### config.mk
export PLATFORM = ihp-sg13g2
export DESIGN_NAME = aes_byte_host_if
export DESIGN_NICKNAME = d
export VERILOG_FILES = /design/src/rtl/aes_if_pkg.sv /design/src/rtl/aes_block_shreg.sv /design/src/rtl/aes_byte_host_if.sv
export SDC_FILE = /design/constraint.sdc
export NUM_CORES = 1
export LEC_CHECK = 0
export BUFFER_PORTS_ARGS = -buffer_cell sg13g2_buf_4
export CORE_UTILIZATION = 61
export CTS_CLUSTER_SIZE = 6
export DETAILED_ROUTE_END_ITERATION = 10
export MAX_ROUTING_LAYER = Metal4
export PLACE_DENSITY = 0.88
export SETUP_SLACK_MARGIN = 0.3
export SLEW_MARGIN = 20
export SYNTH_ARGS = -nofsm -noshare
export SYNTH_HDL_FRONTEND = slang
export SYNTH_SLANG_ARGS = --single-unit
### constraint.sdc
create_clock -name clk -period 2.9 [get_ports clk]
set_input_delay 0.145 -clock clk [delete_from_list [all_inputs] [get_ports clk]]
set_output_delay 0.145 -clock clk [all_outputs]
set_load 0.01 [all_outputs]
### src/rtl/aes_if_pkg.sv
// Shared types and constants for the AES byte-serial host initiator.
// Byte 0 of a 128-bit block sits in bits [127:120].
package aes_if_pkg;

  localparam int AES_BLOCK_BYTES = 16;
  localparam int AES_BYTE_W      = 8;

  typedef enum logic [2:0] {
    ST_IDLE    = 3'd0,
    ST_LOAD    = 3'd1,
    ST_WAIT    = 3'd2,
    ST_CAPTURE = 3'd3,
    ST_OUTPUT  = 3'd4
  } aes_host_state_e;

  function automatic logic [AES_BYTE_W-1:0] byte_of(
    input logic [127:0] blk,
    input logic [3:0]   idx
  );
    logic [127:0] t;
    t = blk << {idx, 3'b000};
    return t[127:120];
  endfunction

endpackage

### src/rtl/aes_block_shreg.sv
// 128-bit block register: parallel load, shift left one byte,
// new byte enters at the low end. Exposes the top OUT_W bits.
module aes_block_shreg
  import aes_if_pkg::*;
#(
  parameter int OUT_W = 128
) (
  input  logic                  clk,
  input  logic                  rst,
  input  logic                  load_i,
  input  logic [127:0]          load_val_i,
  input  logic                  shift_i,
  input  logic [AES_BYTE_W-1:0] byte_i,
  output logic [OUT_W-1:0]      q_o
);

  localparam int W = AES_BLOCK_BYTES * AES_BYTE_W;

  logic [W-1:0] q_q;

  // Load has priority over shift.
  always_ff @(posedge clk) begin
    if (rst) begin
      q_q <= '0;
    end else if (load_i) begin
      q_q <= load_val_i;
    end else if (shift_i) begin
      q_q <= {q_q[W-AES_BYTE_W-1:0], byte_i};
    end
  end

  assign q_o = q_q[W-1 -: OUT_W];

endmodule

### src/rtl/aes_byte_host_if.sv
// Host-side initiator for the byte-serial AES-128 core: loads key and
// plaintext a byte per cycle, collects 16 ciphertext bytes.
module aes_byte_host_if
  import aes_if_pkg::*;
#(
  parameter int TIMEOUT_CYCLES = 511
) (
  input  logic         clk,
  input  logic         rst,
  input  logic         in_valid,
  output logic         in_ready,
  input  logic [127:0] in_key,
  input  logic [127:0] in_block,
  output logic         out_valid,
  input  logic         out_ready,
  output logic [127:0] out_block,
  output logic         out_error,
  output logic         busy,
  output logic         core_rst,
  output logic [7:0]   core_key_in,
  output logic [7:0]   core_data_in,
  input  logic [7:0]   core_data_out,
  input  logic         core_data_valid
);

  localparam int TO_W = $clog2(TIMEOUT_CYCLES + 1);
  localparam logic [TO_W-1:0] TO_LAST = TO_W'(TIMEOUT_CYCLES - 1);
  localparam logic [3:0] LAST_BYTE = 4'(AES_BLOCK_BYTES - 1);

  aes_host_state_e state_q, state_d;
  logic [3:0]      cnt_q, cnt_d;
  logic [TO_W-1:0] to_q, to_d;
  logic            err_q, err_d;
  logic            rdy_q;
  logic            accept;
  logic            ld_shift;
  logic            cap_shift;
  logic            res_clr;
  logic [7:0]      key_top;
  logic [7:0]      dat_top;
  logic [127:0]    res_q;

  assign accept    = in_valid && rdy_q;
  assign ld_shift  = (state_q == ST_LOAD);
  assign cap_shift = core_data_valid &&
                     ((state_q == ST_WAIT) ||
                      (state_q == ST_CAPTURE));

  aes_block_shreg #(.OUT_W(8)) u_key_sr (
    .clk        (clk),
    .rst        (rst),
    .load_i     (accept),
    .load_val_i (in_key),
    .shift_i    (ld_shift),
    .byte_i     (8'h00),
    .q_o        (key_top)
  );

  aes_block_shreg #(.OUT_W(8)) u_dat_sr (
    .clk        (clk),
    .rst        (rst),
    .load_i     (accept),
    .load_val_i (in_block),
    .shift_i    (ld_shift),
    .byte_i     (8'h00),
    .q_o        (dat_top)
  );

  // Result is cleared on accept and on any error so a failed
  // request always presents an all-zero block.
  aes_block_shreg #(.OUT_W(128)) u_res_sr (
    .clk        (clk),
    .rst        (rst),
    .load_i     (res_clr),
    .load_val_i (128'h0),
    .shift_i    (cap_shift),
    .byte_i     (core_data_out),
    .q_o        (res_q)
  );

  // Next-state, byte counter, timeout counter and error flag.
  always_comb begin
    state_d = state_q;
    cnt_d   = cnt_q;
    to_d    = to_q;
    err_d   = err_q;
    res_clr = 1'b0;
    unique case (state_q)
      ST_IDLE: begin
        if (accept) begin
          cnt_d   = '0;
          err_d   = 1'b0;
          res_clr = 1'b1;
          state_d = ST_LOAD;
        end
      end
      ST_LOAD: begin
        cnt_d = cnt_q + 4'd1;
        to_d  = '0;
        if (cnt_q == LAST_BYTE) state_d = ST_WAIT;
      end
      ST_WAIT: begin
        to_d = to_q + TO_W'(1);
        if (core_data_valid) begin
          cnt_d   = 4'd1;
          state_d = ST_CAPTURE;
        end else if (to_q == TO_LAST) begin
          err_d   = 1'b1;
          res_clr = 1'b1;
          state_d = ST_OUTPUT;
        end
      end
      ST_CAPTURE: begin
        if (core_data_valid) begin
          cnt_d = cnt_q + 4'd1;
          if (cnt_q == LAST_BYTE) state_d = ST_OUTPUT;
        end else begin
          err_d   = 1'b1;
          res_clr = 1'b1;
          state_d = ST_OUTPUT;
        end
      end
      ST_OUTPUT: begin
        if (out_ready) begin
          err_d   = 1'b0;
          state_d = ST_IDLE;
        end
      end
      default: state_d = ST_IDLE;
    endcase
  end

  // State registers; in_ready is registered so it rises one cycle
  // after reset release and drops the cycle after an accept.
  always_ff @(posedge clk) begin
    if (rst) begin
      state_q <= ST_IDLE;
      cnt_q   <= '0;
      to_q    <= '0;
      err_q   <= 1'b0;
      rdy_q   <= 1'b0;
    end else begin
      state_q <= state_d;
      cnt_q   <= cnt_d;
      to_q    <= to_d;
      err_q   <= err_d;
      rdy_q   <= (state_d == ST_IDLE);
    end
  end

  assign in_ready     = rdy_q;
  assign out_valid    = (state_q == ST_OUTPUT);
  assign out_error    = err_q;
  assign out_block    = res_q;
  assign busy         = (state_q != ST_IDLE);
  assign core_rst     = !(state_q inside {ST_LOAD, ST_WAIT, ST_CAPTURE});
  assign core_key_in  = ld_shift ? key_top : 8'h00;
  assign core_data_in = ld_shift ? dat_top : 8'h00;

endmodule

### ihp-sg13g2_excerpts/config.mk
# Excerpt of ihp-sg13g2/config.mk
# The design's config.mk overrides what is set with ?=.
export DONT_USE_CELLS += \
sg13g2_lgcp_1 \
sg13g2_sighold \
sg13g2_slgcp_1 \
sg13g2_dfrbp_2
export CORE_MARGIN ?= 17.5
export PLACE_DENSITY ?= 0.65
export MIN_ROUTING_LAYER    ?= Metal2
export MAX_ROUTING_LAYER    ?= Metal5
### ihp-sg13g2_excerpts/tech.lef
# Excerpt of ihp-sg13g2/lef/sg13g2_tech.lef
LAYER Metal1
  TYPE ROUTING ;
  DIRECTION HORIZONTAL ;
  PITCH 0.42 ;
  WIDTH 0.16 ;
END Metal1
LAYER Metal2
  TYPE ROUTING ;
  DIRECTION VERTICAL ;
  PITCH 0.48 ;
  WIDTH 0.20 ;
END Metal2
LAYER Metal3
  TYPE ROUTING ;
  DIRECTION HORIZONTAL ;
  PITCH 0.42 ;
  WIDTH 0.20 ;
END Metal3
LAYER Metal4
  TYPE ROUTING ;
  DIRECTION VERTICAL ;
  PITCH 0.48 ;
  WIDTH 0.20 ;
END Metal4
LAYER Metal5
  TYPE ROUTING ;
  DIRECTION HORIZONTAL ;
  PITCH 0.42 ;
  WIDTH 0.20 ;
END Metal5
# Excerpt of ihp-sg13g2/lef/sg13g2_stdcell.lef
SITE CoreSite
  CLASS CORE ;
  SIZE 0.48 BY 3.78 ;
END CoreSite
### ihp-sg13g2_excerpts/setRC.tcl
# Excerpt of ihp-sg13g2/setRC.tcl
# Resistance in kohm and capacitance in pF, per um of wire. Final timing uses extracted values instead.
set_layer_rc -layer Metal2 -resistance 2.53519E-03 -capacitance 1.69121E-04
set_layer_rc -layer Metal3 -resistance 1.54329E-03 -capacitance 1.82832E-04
set_layer_rc -layer Metal4 -resistance 6.31424E-04 -capacitance 1.66454E-04
set_layer_rc -layer Metal5 -resistance 6.84051E-04 -capacitance 8.57431E-05
set_wire_rc -signal -resistance 2.07259E-03 -capacitance 1.73072E-04
set_wire_rc -clock -resistance 2.48603E-03 -capacitance 1.44812E-04
### ihp-sg13g2_excerpts/cells.lib
/* Excerpt of the cell library that the flow read, with its values unchanged. It holds, for a
   selection of cell families, the type with the most instances after synthesis (run 1). Some cells
   of the worst setup path after synthesis (run 1) are included. Some of that path's arcs have their
   delay table, in full. The other tables are samples, cut to their first index points. Everything
   else is left out. */
/* ihp-sg13g2/lib/sg13g2_stdcell_typ_1p20V_25C.lib */
library (sg13g2_stdcell_typ_1p20V_25C) {
  delay_model : table_lookup;
  capacitive_load_unit (1,pf);
  leakage_power_unit : "1pW";
  time_unit : "1ns";
  voltage_unit : "1V";
  nom_temperature : 25;
  nom_voltage : 1.2;
  operating_conditions (sg13g2_stdcell_typ_1p20V_25C) {
    process : 1;
    temperature : 25;
    voltage : 1.2;
  }
  lu_table_template (TIMING_DELAY_7x7ds1) {
    variable_1 : input_net_transition;
    variable_2 : total_output_net_capacitance;
  }
  power_lut_template (passive_POWER_7x1ds1) {
    variable_1 : input_transition_time;
  }
  cell (sg13g2_a21oi_1) {
    area : 9.072;
    cell_leakage_power : 114.477;
    pin (Y) {
      direction : "output";
      function : "!((A1*A2)+B1)";
      max_capacitance : 0.3;
    }
    pin (A1) {
      direction : "input";
      capacitance : 0.00301392;
    }
    pin (A2) {
      direction : "input";
      capacitance : 0.00304949;
    }
    pin (B1) {
      direction : "input";
      capacitance : 0.00287829;
    }
  }
  cell (sg13g2_buf_8) {
    area : 23.5872;
    pin (X) {
      direction : "output";
      function : "A";
      max_capacitance : 2.4;
      timing () {
        related_pin : "A";
        timing_sense : positive_unate;
        timing_type : combinational;
        cell_rise (TIMING_DELAY_7x7ds1) {
          index_1 ("0.0186, 0.0966, 0.174, 0.3294, 0.6408, 1.263, 2.5074");
          index_2 ("0.001, 0.1872, 0.312, 0.5184, 0.864, 1.44, 2.4");
          values ( \
            "0.0558704, 0.128711, 0.172578, 0.244419, 0.365035, 0.565099, 0.898737", \
            "0.0936785, 0.167695, 0.211413, 0.283443, 0.403843, 0.604508, 0.938082", \
            "0.118276, 0.194256, 0.23788, 0.309986, 0.430223, 0.630608, 0.964049", \
            "0.153844, 0.234287, 0.277558, 0.348997, 0.468887, 0.668695, 1.00243", \
            "0.202884, 0.292883, 0.335451, 0.406911, 0.526009, 0.725633, 1.05896", \
            "0.269509, 0.377137, 0.419155, 0.489546, 0.608051, 0.806617, 1.13888", \
            "0.359444, 0.487487, 0.536873, 0.606497, 0.725066, 0.923544, 1.25452" \
          );
        }
      }
    }
    pin (A) {
      direction : "input";
      capacitance : 0.00856578;
    }
  }
  cell (sg13g2_dfrbpq_1) {
    area : 48.9888;
    cell_leakage_power : 510.516;
    pin (Q) {
      direction : "output";
      function : "IQ";
      max_capacitance : 0.3;
    }
    pin (CLK) {
      direction : "input";
      capacitance : 0.00276968;
      internal_power () {
        rise_power (passive_POWER_7x1ds1) {
          index_1 ("0.0186, 0.0966, 0.174");
          values ( \
            "0.0110468, 0.0106605, 0.0106869" \
          );
        }
      }
    }
    pin (D) {
      direction : "input";
      capacitance : 0.00141962;
    }
    pin (RESET_B) {
      direction : "input";
      capacitance : 0.00508666;
    }
    ff (IQ,IQN) {
      clear : "RESET_B'";
      clocked_on : "CLK";
      next_state : "D";
    }
  }
  cell (sg13g2_inv_1) {
    area : 5.4432;
    cell_leakage_power : 63.0032;
    pin (Y) {
      direction : "output";
      function : "!(A)";
      max_capacitance : 0.3;
    }
    pin (A) {
      direction : "input";
      capacitance : 0.00286745;
    }
  }
  cell (sg13g2_mux2_1) {
    area : 18.144;
    cell_leakage_power : 246.339;
    pin (X) {
      direction : "output";
      function : "(!S*A0)+(S*A1)";
      max_capacitance : 0.3;
    }
    pin (A0) {
      direction : "input";
      capacitance : 0.00278055;
    }
    pin (A1) {
      direction : "input";
      capacitance : 0.00288461;
    }
    pin (S) {
      direction : "input";
      capacitance : 0.00505031;
    }
  }
  cell (sg13g2_nand3_1) {
    area : 9.072;
    pin (Y) {
      direction : "output";
      function : "!(A*B*C)";
      max_capacitance : 0.3;
      timing () {
        related_pin : "B";
        timing_sense : negative_unate;
        timing_type : combinational;
        cell_fall (TIMING_DELAY_7x7ds1) {
          index_1 ("0.0186, 0.0966, 0.174, 0.3294, 0.6408, 1.263, 2.5074");
          index_2 ("0.001, 0.0234, 0.039, 0.0648, 0.108, 0.18, 0.3");
          values ( \
            "0.0533148, 0.188643, 0.281644, 0.435409, 0.692412, 1.12095, 1.83511", \
            "0.0793009, 0.223065, 0.316535, 0.470481, 0.727995, 1.15692, 1.87092", \
            "0.0964369, 0.254611, 0.349713, 0.504202, 0.761771, 1.19054, 1.9057", \
            "0.119542, 0.308527, 0.411013, 0.569884, 0.82877, 1.25777, 1.97299", \
            "0.151558, 0.395689, 0.514605, 0.689952, 0.960926, 1.39386, 2.10871", \
            "0.19783, 0.52577, 0.675432, 0.886294, 1.19177, 1.65365, 2.38264", \
            "0.268195, 0.709684, 0.911292, 1.18024, 1.55747, 2.09096, 2.88425" \
          );
        }
      }
    }
    pin (A) {
      direction : "input";
      capacitance : 0.00287977;
    }
    pin (B) {
      direction : "input";
      capacitance : 0.00300949;
    }
    pin (C) {
      direction : "input";
      capacitance : 0.00297917;
    }
  }
  cell (sg13g2_nor3_1) {
    area : 9.072;
    cell_leakage_power : 95.0841;
    pin (Y) {
      direction : "output";
      function : "!(A+B+C)";
      max_capacitance : 0.3;
    }
    pin (A) {
      direction : "input";
      capacitance : 0.00301098;
    }
    pin (B) {
      direction : "input";
      capacitance : 0.00302226;
    }
    pin (C) {
      direction : "input";
      capacitance : 0.00289876;
    }
  }
}
# Use of the excerpt's cells after synthesis (run 1)
[synth_cells_by_type]
columns = ["lib_cell", "n", "total_area_um2"]
rows = [
  ["dfrbpq_1", 402, 19693.5],
  ["nor3_1", 271, 2458.5],
  ["a21oi_1", 247, 2240.8],
  ["inv_1", 230, 1251.9],
  ["mux2_1", 131, 2376.9],
  ["buf_8", 33, 778.4],
  ["nand3_1", 22, 199.6],
  ["types not in the excerpt (24)", 959, 10383.7],
  ["total", 2295, 39383.3],
]

# Cell delays on the worst setup path before layout (run 1)
# OpenSTA, ideal clock, no wires.
[synth_path_start]
path_type = "flip-flop to flip-flop"
launch_clock_arrival_ns = 0.0000
[synth_path_arcs]
columns = ["lib_cell", "arc", "edge_in_out", "in_slew_ns", "load_cap_pF", "cell_delay_ns"]
rows = [
  ["dfrbpq_1", "CLK -> Q", "rise -> rise", 0.0000, 0.0087, 0.1698],
  ["buf_8", "A -> X", "rise -> rise", 0.0467, 0.0149, 0.0750],
  ["nand3_1", "B -> Y", "rise -> fall", 0.0224, 0.0036, 0.0700],
  ["buf_4", "A -> X", "fall -> fall", 0.0559, 0.0108, 0.0872],
  ["or4_1", "A -> X", "fall -> fall", 0.0248, 0.0036, 0.1983],
  ["buf_4", "A -> X", "fall -> fall", 0.0438, 0.0088, 0.0800],
  ["a21o_1", "A2 -> X", "fall -> fall", 0.0230, 0.0084, 0.1237],
  ["buf_8", "A -> X", "fall -> fall", 0.0432, 0.0371, 0.0876],
  ["buf_16", "A -> X", "fall -> fall", 0.0301, 0.1676, 0.0983],
  ["buf_16", "A -> X", "fall -> fall", 0.0471, 0.0254, 0.0810],
  ["and3_1", "A -> X", "fall -> fall", 0.0217, 0.0014, 0.0628],
]
[synth_capture]
t_arrival_ns = 1.1336
t_required_ns = 2.7829
setup_slack_ns = 1.6493

==> results of run 1 <==
## area by class of cell
cell class / instances / area, sq um
Sequential cell: 402 / 19700
Multi-Input combinational cell: 1395 / 15200
Timing Repair Buffer: 1035 / 12900
Fill cell: 1637 / 6900
Clock buffer: 97 / 4380
Tie cell: 402 / 2920
Inverter: 231 / 1260
Antenna cell: 1 / 5.44
## path summary, 6_finish.rpt
path | endpoint | slack, ns | cells past startpoint
max | u_key_sr.q_q[113]$_SDFFE_PP0P_ | 0.50 | 9
min | u_key_sr.q_q[125]$_SDFFE_PP0P_ | 0.02 | 3
max reg2reg | u_key_sr.q_q[113]$_SDFFE_PP0P_ | 0.50 | 9
min reg2reg | u_dat_sr.q_q[0]$_SDFFE_PP0P_ | 0.32 | 2
## flip-flops by register name (all words and copies together), names as in the netlist
signal,flops
cnt_q,4
in_ready,1
out_error,1
state_q,3
to_q,9
u_dat_sr.q_q,128
u_key_sr.q_q,128
u_res_sr.q_o,128
## layer usage
metal   routed length (um)  part of all wire [%]  vias up  track usage [%]
Metal3               45600                    36     2171             23.6
Metal2               61900                    49    11400             50.7
Metal1                   -                     -    10600                -
Metal4               17800                    14        0             4.80
Metal5                   0                     0        -                -
## critical path: stages (launching register included)
cell and delay (ns):
dfrbpq_1 0.22, buf_1 0.16, nand2b_1 0.24, nor2_1 0.35, buf_1 0.24, buf_1 0.24, buf_1 0.21, a221oi_1 0.12
nor3_1 0.10, dlygate4sd3_1 0.39
## kinds of logic (layout without fill, tap and decap cells)
group,after synthesis,after routing
flip-flops,402,402
buffers and inverters,497,1363
XOR/XNOR,1,1
AND/OR/NAND/NOR,755,755
multiplexers,131,131
AO/OA/AOI/OAI,508,508
other,1,403
## cell usage after synthesis (2+ instances only)
cell type / count
nor2b_1: 3
nor4_1: 4
a21oi_1: 247
a221oi_1: 244
nand4_1: 6
nand2b_1: 10
inv_1: 230
and2_1: 20
a21o_1: 7
and3_1: 129
o21ai_1: 8
nor2_1: 252
dfrbpq_1: 402
nor3_1: 271
buf_1: 117
nand3b_1: 4
buf_16: 12
a22oi_1: 2
buf_4: 17
buf_2: 87
nand2_1: 30
buf_8: 33
nand3_1: 22
mux2_1: 131
## power by group
group	switching [mW]	total (mW)	internal, mW
clock network	2.15	6.97	4.82
registers	0.146	8.08	7.94
logic	0.925	1.62	0.698
total	3.22	16.7	13.5
## metrics by stage
| step | utilization, % | total power [mW] | instances |
|---|---|---|---|
| finish | 89.1 | 16.7 | 3563 |
| CTS | 88.9 | 16.3 | 3557 |
| global placement | 75.6 | 9.27 | 3212 |
| global route | 89.1 | 17.0 | 3563 |
| floorplan | - | 8.85 | 2696 |
| detailed placement | 75.6 | 9.34 | 3212 |
## repair_timing
action	CTS	global route
setup buffers	0	0
hold endpoints to repair	246	5
resized for setup	0	0
hold buffers	248	5
==> results_dict.tcl, run 1 <==
set metrics [dict create \
    fin_tns_setup_ns 0 \
    place.gp.congestion 0.725 \
    reg2reg_from "state_q[2]$_SDFF_PP0_" \
    clk_latency_ns 0.40 \
    synth-xor-area-share_pct 0.0369 \
    fanout_violations 1 \
    syn_inst 2295 \
    synthFlopType "dfrbpq_1" \
    cts_buffers 84 \
    cts.sinks 402 \
    violations "max-fanout violations" \
    dpl.hpwl_mm 75.3 \
    start_kind "register" \
    vias 24200 \
    drc 0 \
    worst_slew_pin_slew_ns 0.565 \
    pin_count 418 \
    clkTransAtPathRegs_ns 0.03 \
    post-route-period-util_pct 82.6 \
    dpl_cell_area_sq_um 47800 \
    row_count 66 \
    ant_nets 0 \
    max-slew-margin-rel_pct 77.5 \
    min_from "in_key[125]" \
    core_area_sq_um 63200 \
    critical_path_required_ns 3.19 \
    final_cell_mix "buf_4, dfrbpq_1, tiehi" \
    h-tree-depth 4 \
    crit_type "reg2reg" \
    synth_top_area_cell "dfrbpq_1" \
    clock.fmax_ghz 0.417 \
    area_growth_pct 43.0 \
    drtIter0Drc 2764 \
    maxCapViolCount 0 \
    routedWlPerCell_um 35.1 \
    clk_path_buf_depth 3 \
    die_h_um 289 \
    start_util_pct 62.3 \
    grt_pass1_vias 23100 \
    fin_ws_ns 0.504 \
    fin_crit_ns 2.40 \
    critPathLaunch "state_q[2]$_SDFF_PP0_" \
    hold_violations 0 \
    leakagePower_nw 1040 \
    drt-pass1-iter-count 5 \
    fin_nets 3820 \
    fp.dieW_um 289 \
    cp.arrival_ns 2.68 \
    netlist_area_sq_um 39400 \
    syn_avg_cell_area_sq_um 17.2 \
    worstHoldPathType "in2reg" \
    worst_hold_slack_ns 0.0182 \
    setup_viol 0 \
    preCtsSetupSlack_ns 1.03 \
    ys_warn_count 1 \
    wirelength_mm 125 \
    n_tap_cell 0 \
    final_cell_area_sq_um 56300 \
    grt_usage_pct 26.1 \
    skew_ns 0.0108 \
    io_buffers 417 \
    cts_tree "done" \
    gr-total-overflow 0 \
    finalMaxSlewViolations 0 \
    synth_top_cell_area_share_pct 50.0 \
    status "complete, but fails checks" \
    viasPerCell 6.78 \
    powerDensity_nw_per_um2 296 \
    synth_comb_area_leader "simple AND/OR/NAND/NOR gates" \
    synthMuxAreaShare_pct 6.04 \
    endpoint_kind "register" \
    ys_seq_area_share_pct 50.0 \
    drive_above_1_share_pct 14.8 \
    critPathMaxFanout 8 \
    cts_root_buffer "buf_8" \
    synth_area_leaders "dfrbpq_1, a221oi_1, nor3_1, mux2_1, a21oi_1" \
    grt_max_degree 17 \
    rsz0062_at_grt "no" \
    synth_cell_type_count 31 \
    ys_ff_latch 402 \
    grt_first_pass_wirelength_mm 183 \
    antenna_found_initial 1 \
    peakVddDrop_v 0.00552 \
    final_common_cell "buf_4" \
    synth-compound-area-share_pct 15.1 \
    synthSimpleGateAreaFrac_pct 17.4 \
    die_area_sq_um 83600 \
]
Note: power is estimated with default switching activity, not from simulation.
==> inputs of run 2 (changes only) <==
CORE_UTILIZATION = 51   (was 61)
PLACE_DENSITY = 0.78   (was 0.88)
clock period = 1.95 ns   (was 2.9 ns; I/O delays follow)
==> results_dict.tcl, run 2 (synthesis gave the netlist of run 1 again) <==
set metrics [dict create \
    status "complete, but fails checks" \
    violations "max-fanout violations" \
    post-place-cells 3240 \
    drc 0 \
    area_growth_pct 42.9 \
    switchingPower_mw 4.30 \
    seq_area_sq_um 19700 \
    antenna_cells 0 \
    post-route-period-util_pct 77.9 \
    ant_nets 0 \
    skew_ns 0.00840 \
    die_area_sq_um 97900 \
    grt_first_pass_wirelength_mm 156 \
    clk_path_buf_depth 3 \
    io_buffers 417 \
    powerDensity_nw_per_um2 433 \
    critPathMaxFanout 8 \
    max-slew-margin-rel_pct 85.7 \
    n_tap_cell 0 \
    total_power_mw 24.3 \
    fp.dieW_um 313 \
    switching_share_pct 17.7 \
    metal3_usage_pct 18.9 \
    finalMaxSlewViolations 0 \
    p_clk_share_pct 41.5 \
    multi_input_area_sq_um 15200 \
    p_int_mw 20.0 \
    crit_type "reg2out" \
    drtIter0Drc 1683 \
    clock.fmax_ghz 0.658 \
    antenna_found_initial 0 \
    grt_max_degree 17 \
    combPwrFrac_pct 9.2 \
    start_kind "register" \
    metal4_usage_pct 1.28 \
    routedWlPerCell_um 29.0 \
    grt_pass1_vias 21200 \
    critical_path_required_ns 1.85 \
    grt_busiest_layer "Metal2" \
    fanout_violations 1 \
    rsz0062_at_grt "no" \
    viasPerCell 6.02 \
    cp.arrival_ns 1.42 \
    gr-total-overflow 0 \
    final_cell_mix "buf_4, dfrbpq_1, tiehi" \
    row_count 73 \
    endpoint_kind "primary output" \
    worst_slew_pin_slew_ns 0.358 \
    dpl_cell_area_sq_um 48100 \
    cts_root_buffer "buf_16" \
    cts_buffers 84 \
    core_area_sq_um 76600 \
    peakVddDrop_v 0.0115 \
    leakagePower_nw 1780 \
    maxCapViolCount 0 \
    clkTransAtPathRegs_ns 0.02 \
    vias 21400 \
    cts_tree "done" \
    drive_above_1_share_pct 16.0 \
    power_frac_seq_pct 49.2 \
    hold_violations 0 \
    clk_latency_ns 0.32 \
    fin_crit_ns 1.52 \
    fillers 3103 \
    grt_usage_pct 18.6 \
    fin_tns_setup_ns 0 \
    cts.sinks 402 \
    drt-pass1-iter-count 6 \
    final_common_cell "buf_4" \
    start_util_pct 51.4 \
    wirelength_mm 103 \
    place.gp.congestion 0.675 \
    worstHoldPathType "in2reg" \
    pin_count 418 \
    h-tree-depth 4 \
    die_h_um 313 \
    final_cell_area_sq_um 56300 \
    setup_viol 0 \
    fin_nets 3821 \
    layout.cells.non_filler 3563 \
    dpl.hpwl_mm 76.3 \
    use_metal2_pct 35.6 \
]
[run 2: changes by cell type in the layout (fill, tap and decap cells not counted), moves of 2 or more]
cell,before,now
buf_4,418,427
buf_2,9,34
dlygate4sd3_1,253,224
buf_8,1,3
buf_1,355,348
[run 2: cell type report]
type	instances	share of cell area (%)
Sequential cell	402	35.0
Multi-Input combinational cell	1395	27.1
Timing Repair Buffer	1036	22.7
Clock buffer	97	7.82
Tie cell	402	5.19
Inverter	231	2.24
[run 2: per-layer routing]
layer	vias up	wire length [um]	part of all wire, %
Metal1	10600	-	-
Metal2	9787	54500	53
Metal3	1044	41200	40
Metal4	0	7750	7.5
Metal5	-	0	0
[run 2: final timing paths]
path | from | to | slack [ns] | cells after the start
setup / recovery | state_q[1]$_SDFF_PP0_ | core_key_in[1] | 0.43 | 7
hold / removal | in_key[30] | u_key_sr.q_q[30]$_SDFFE_PP0P_ | 0.03 | 3
setup reg to reg | in_ready$_SDFF_PP0_ | u_dat_sr.q_q[107]$_SDFFE_PP0P_ | 0.43 | 7
hold reg to reg | u_key_sr.q_q[0]$_SDFFE_PP0P_ | u_key_sr.q_q[0]$_SDFFE_PP0P_ | 0.31 | 2
[run 2: worst max-delay path, cell delays in order, from the launching register on]
cell and delay, ns:
dfrbpq_1 0.21, buf_2 0.13, nor2_2 0.13, buf_8 0.13, buf_2 0.13, buf_4 0.14, and2_1 0.12, buf_4 0.11
[run 2: power by group through the flow]
stage	Sequential (mW)	Clock [mW]	Combinational, mW
2_1_floorplan	12.0	0	1.18
3_3_place_gp	12.1	0	1.78
3_5_place_dp	12.1	0	1.84
4_1_cts	12.0	10.2	2.16
5_1_grt	12.0	10.5	2.46
6_report	12.0	10.1	2.24
[run 2: timing repair]
action / CTS / global route
pin swaps: 1 / 1
setup buffers: 2 / 0
endpoints found under the setup margin: 44 / 132
hold buffers: 224 / 0
resized for setup: 4 / 14
endpoints found under the hold margin: 224 / 0
[run 2: through the flow]
step / util, % / worst slack, ns / hold WS, ns
after floorplan: - / 0.699 / 0.201
after global placement: 62.9 / 0.308 / 0.274
after detailed placement: 62.9 / 0.261 / 0.274
after CTS: 73.5 / 0.281 / 0.000236
after global routing: 73.5 / 0.301 / 0.00591
final: 73.5 / 0.430 / 0.0256
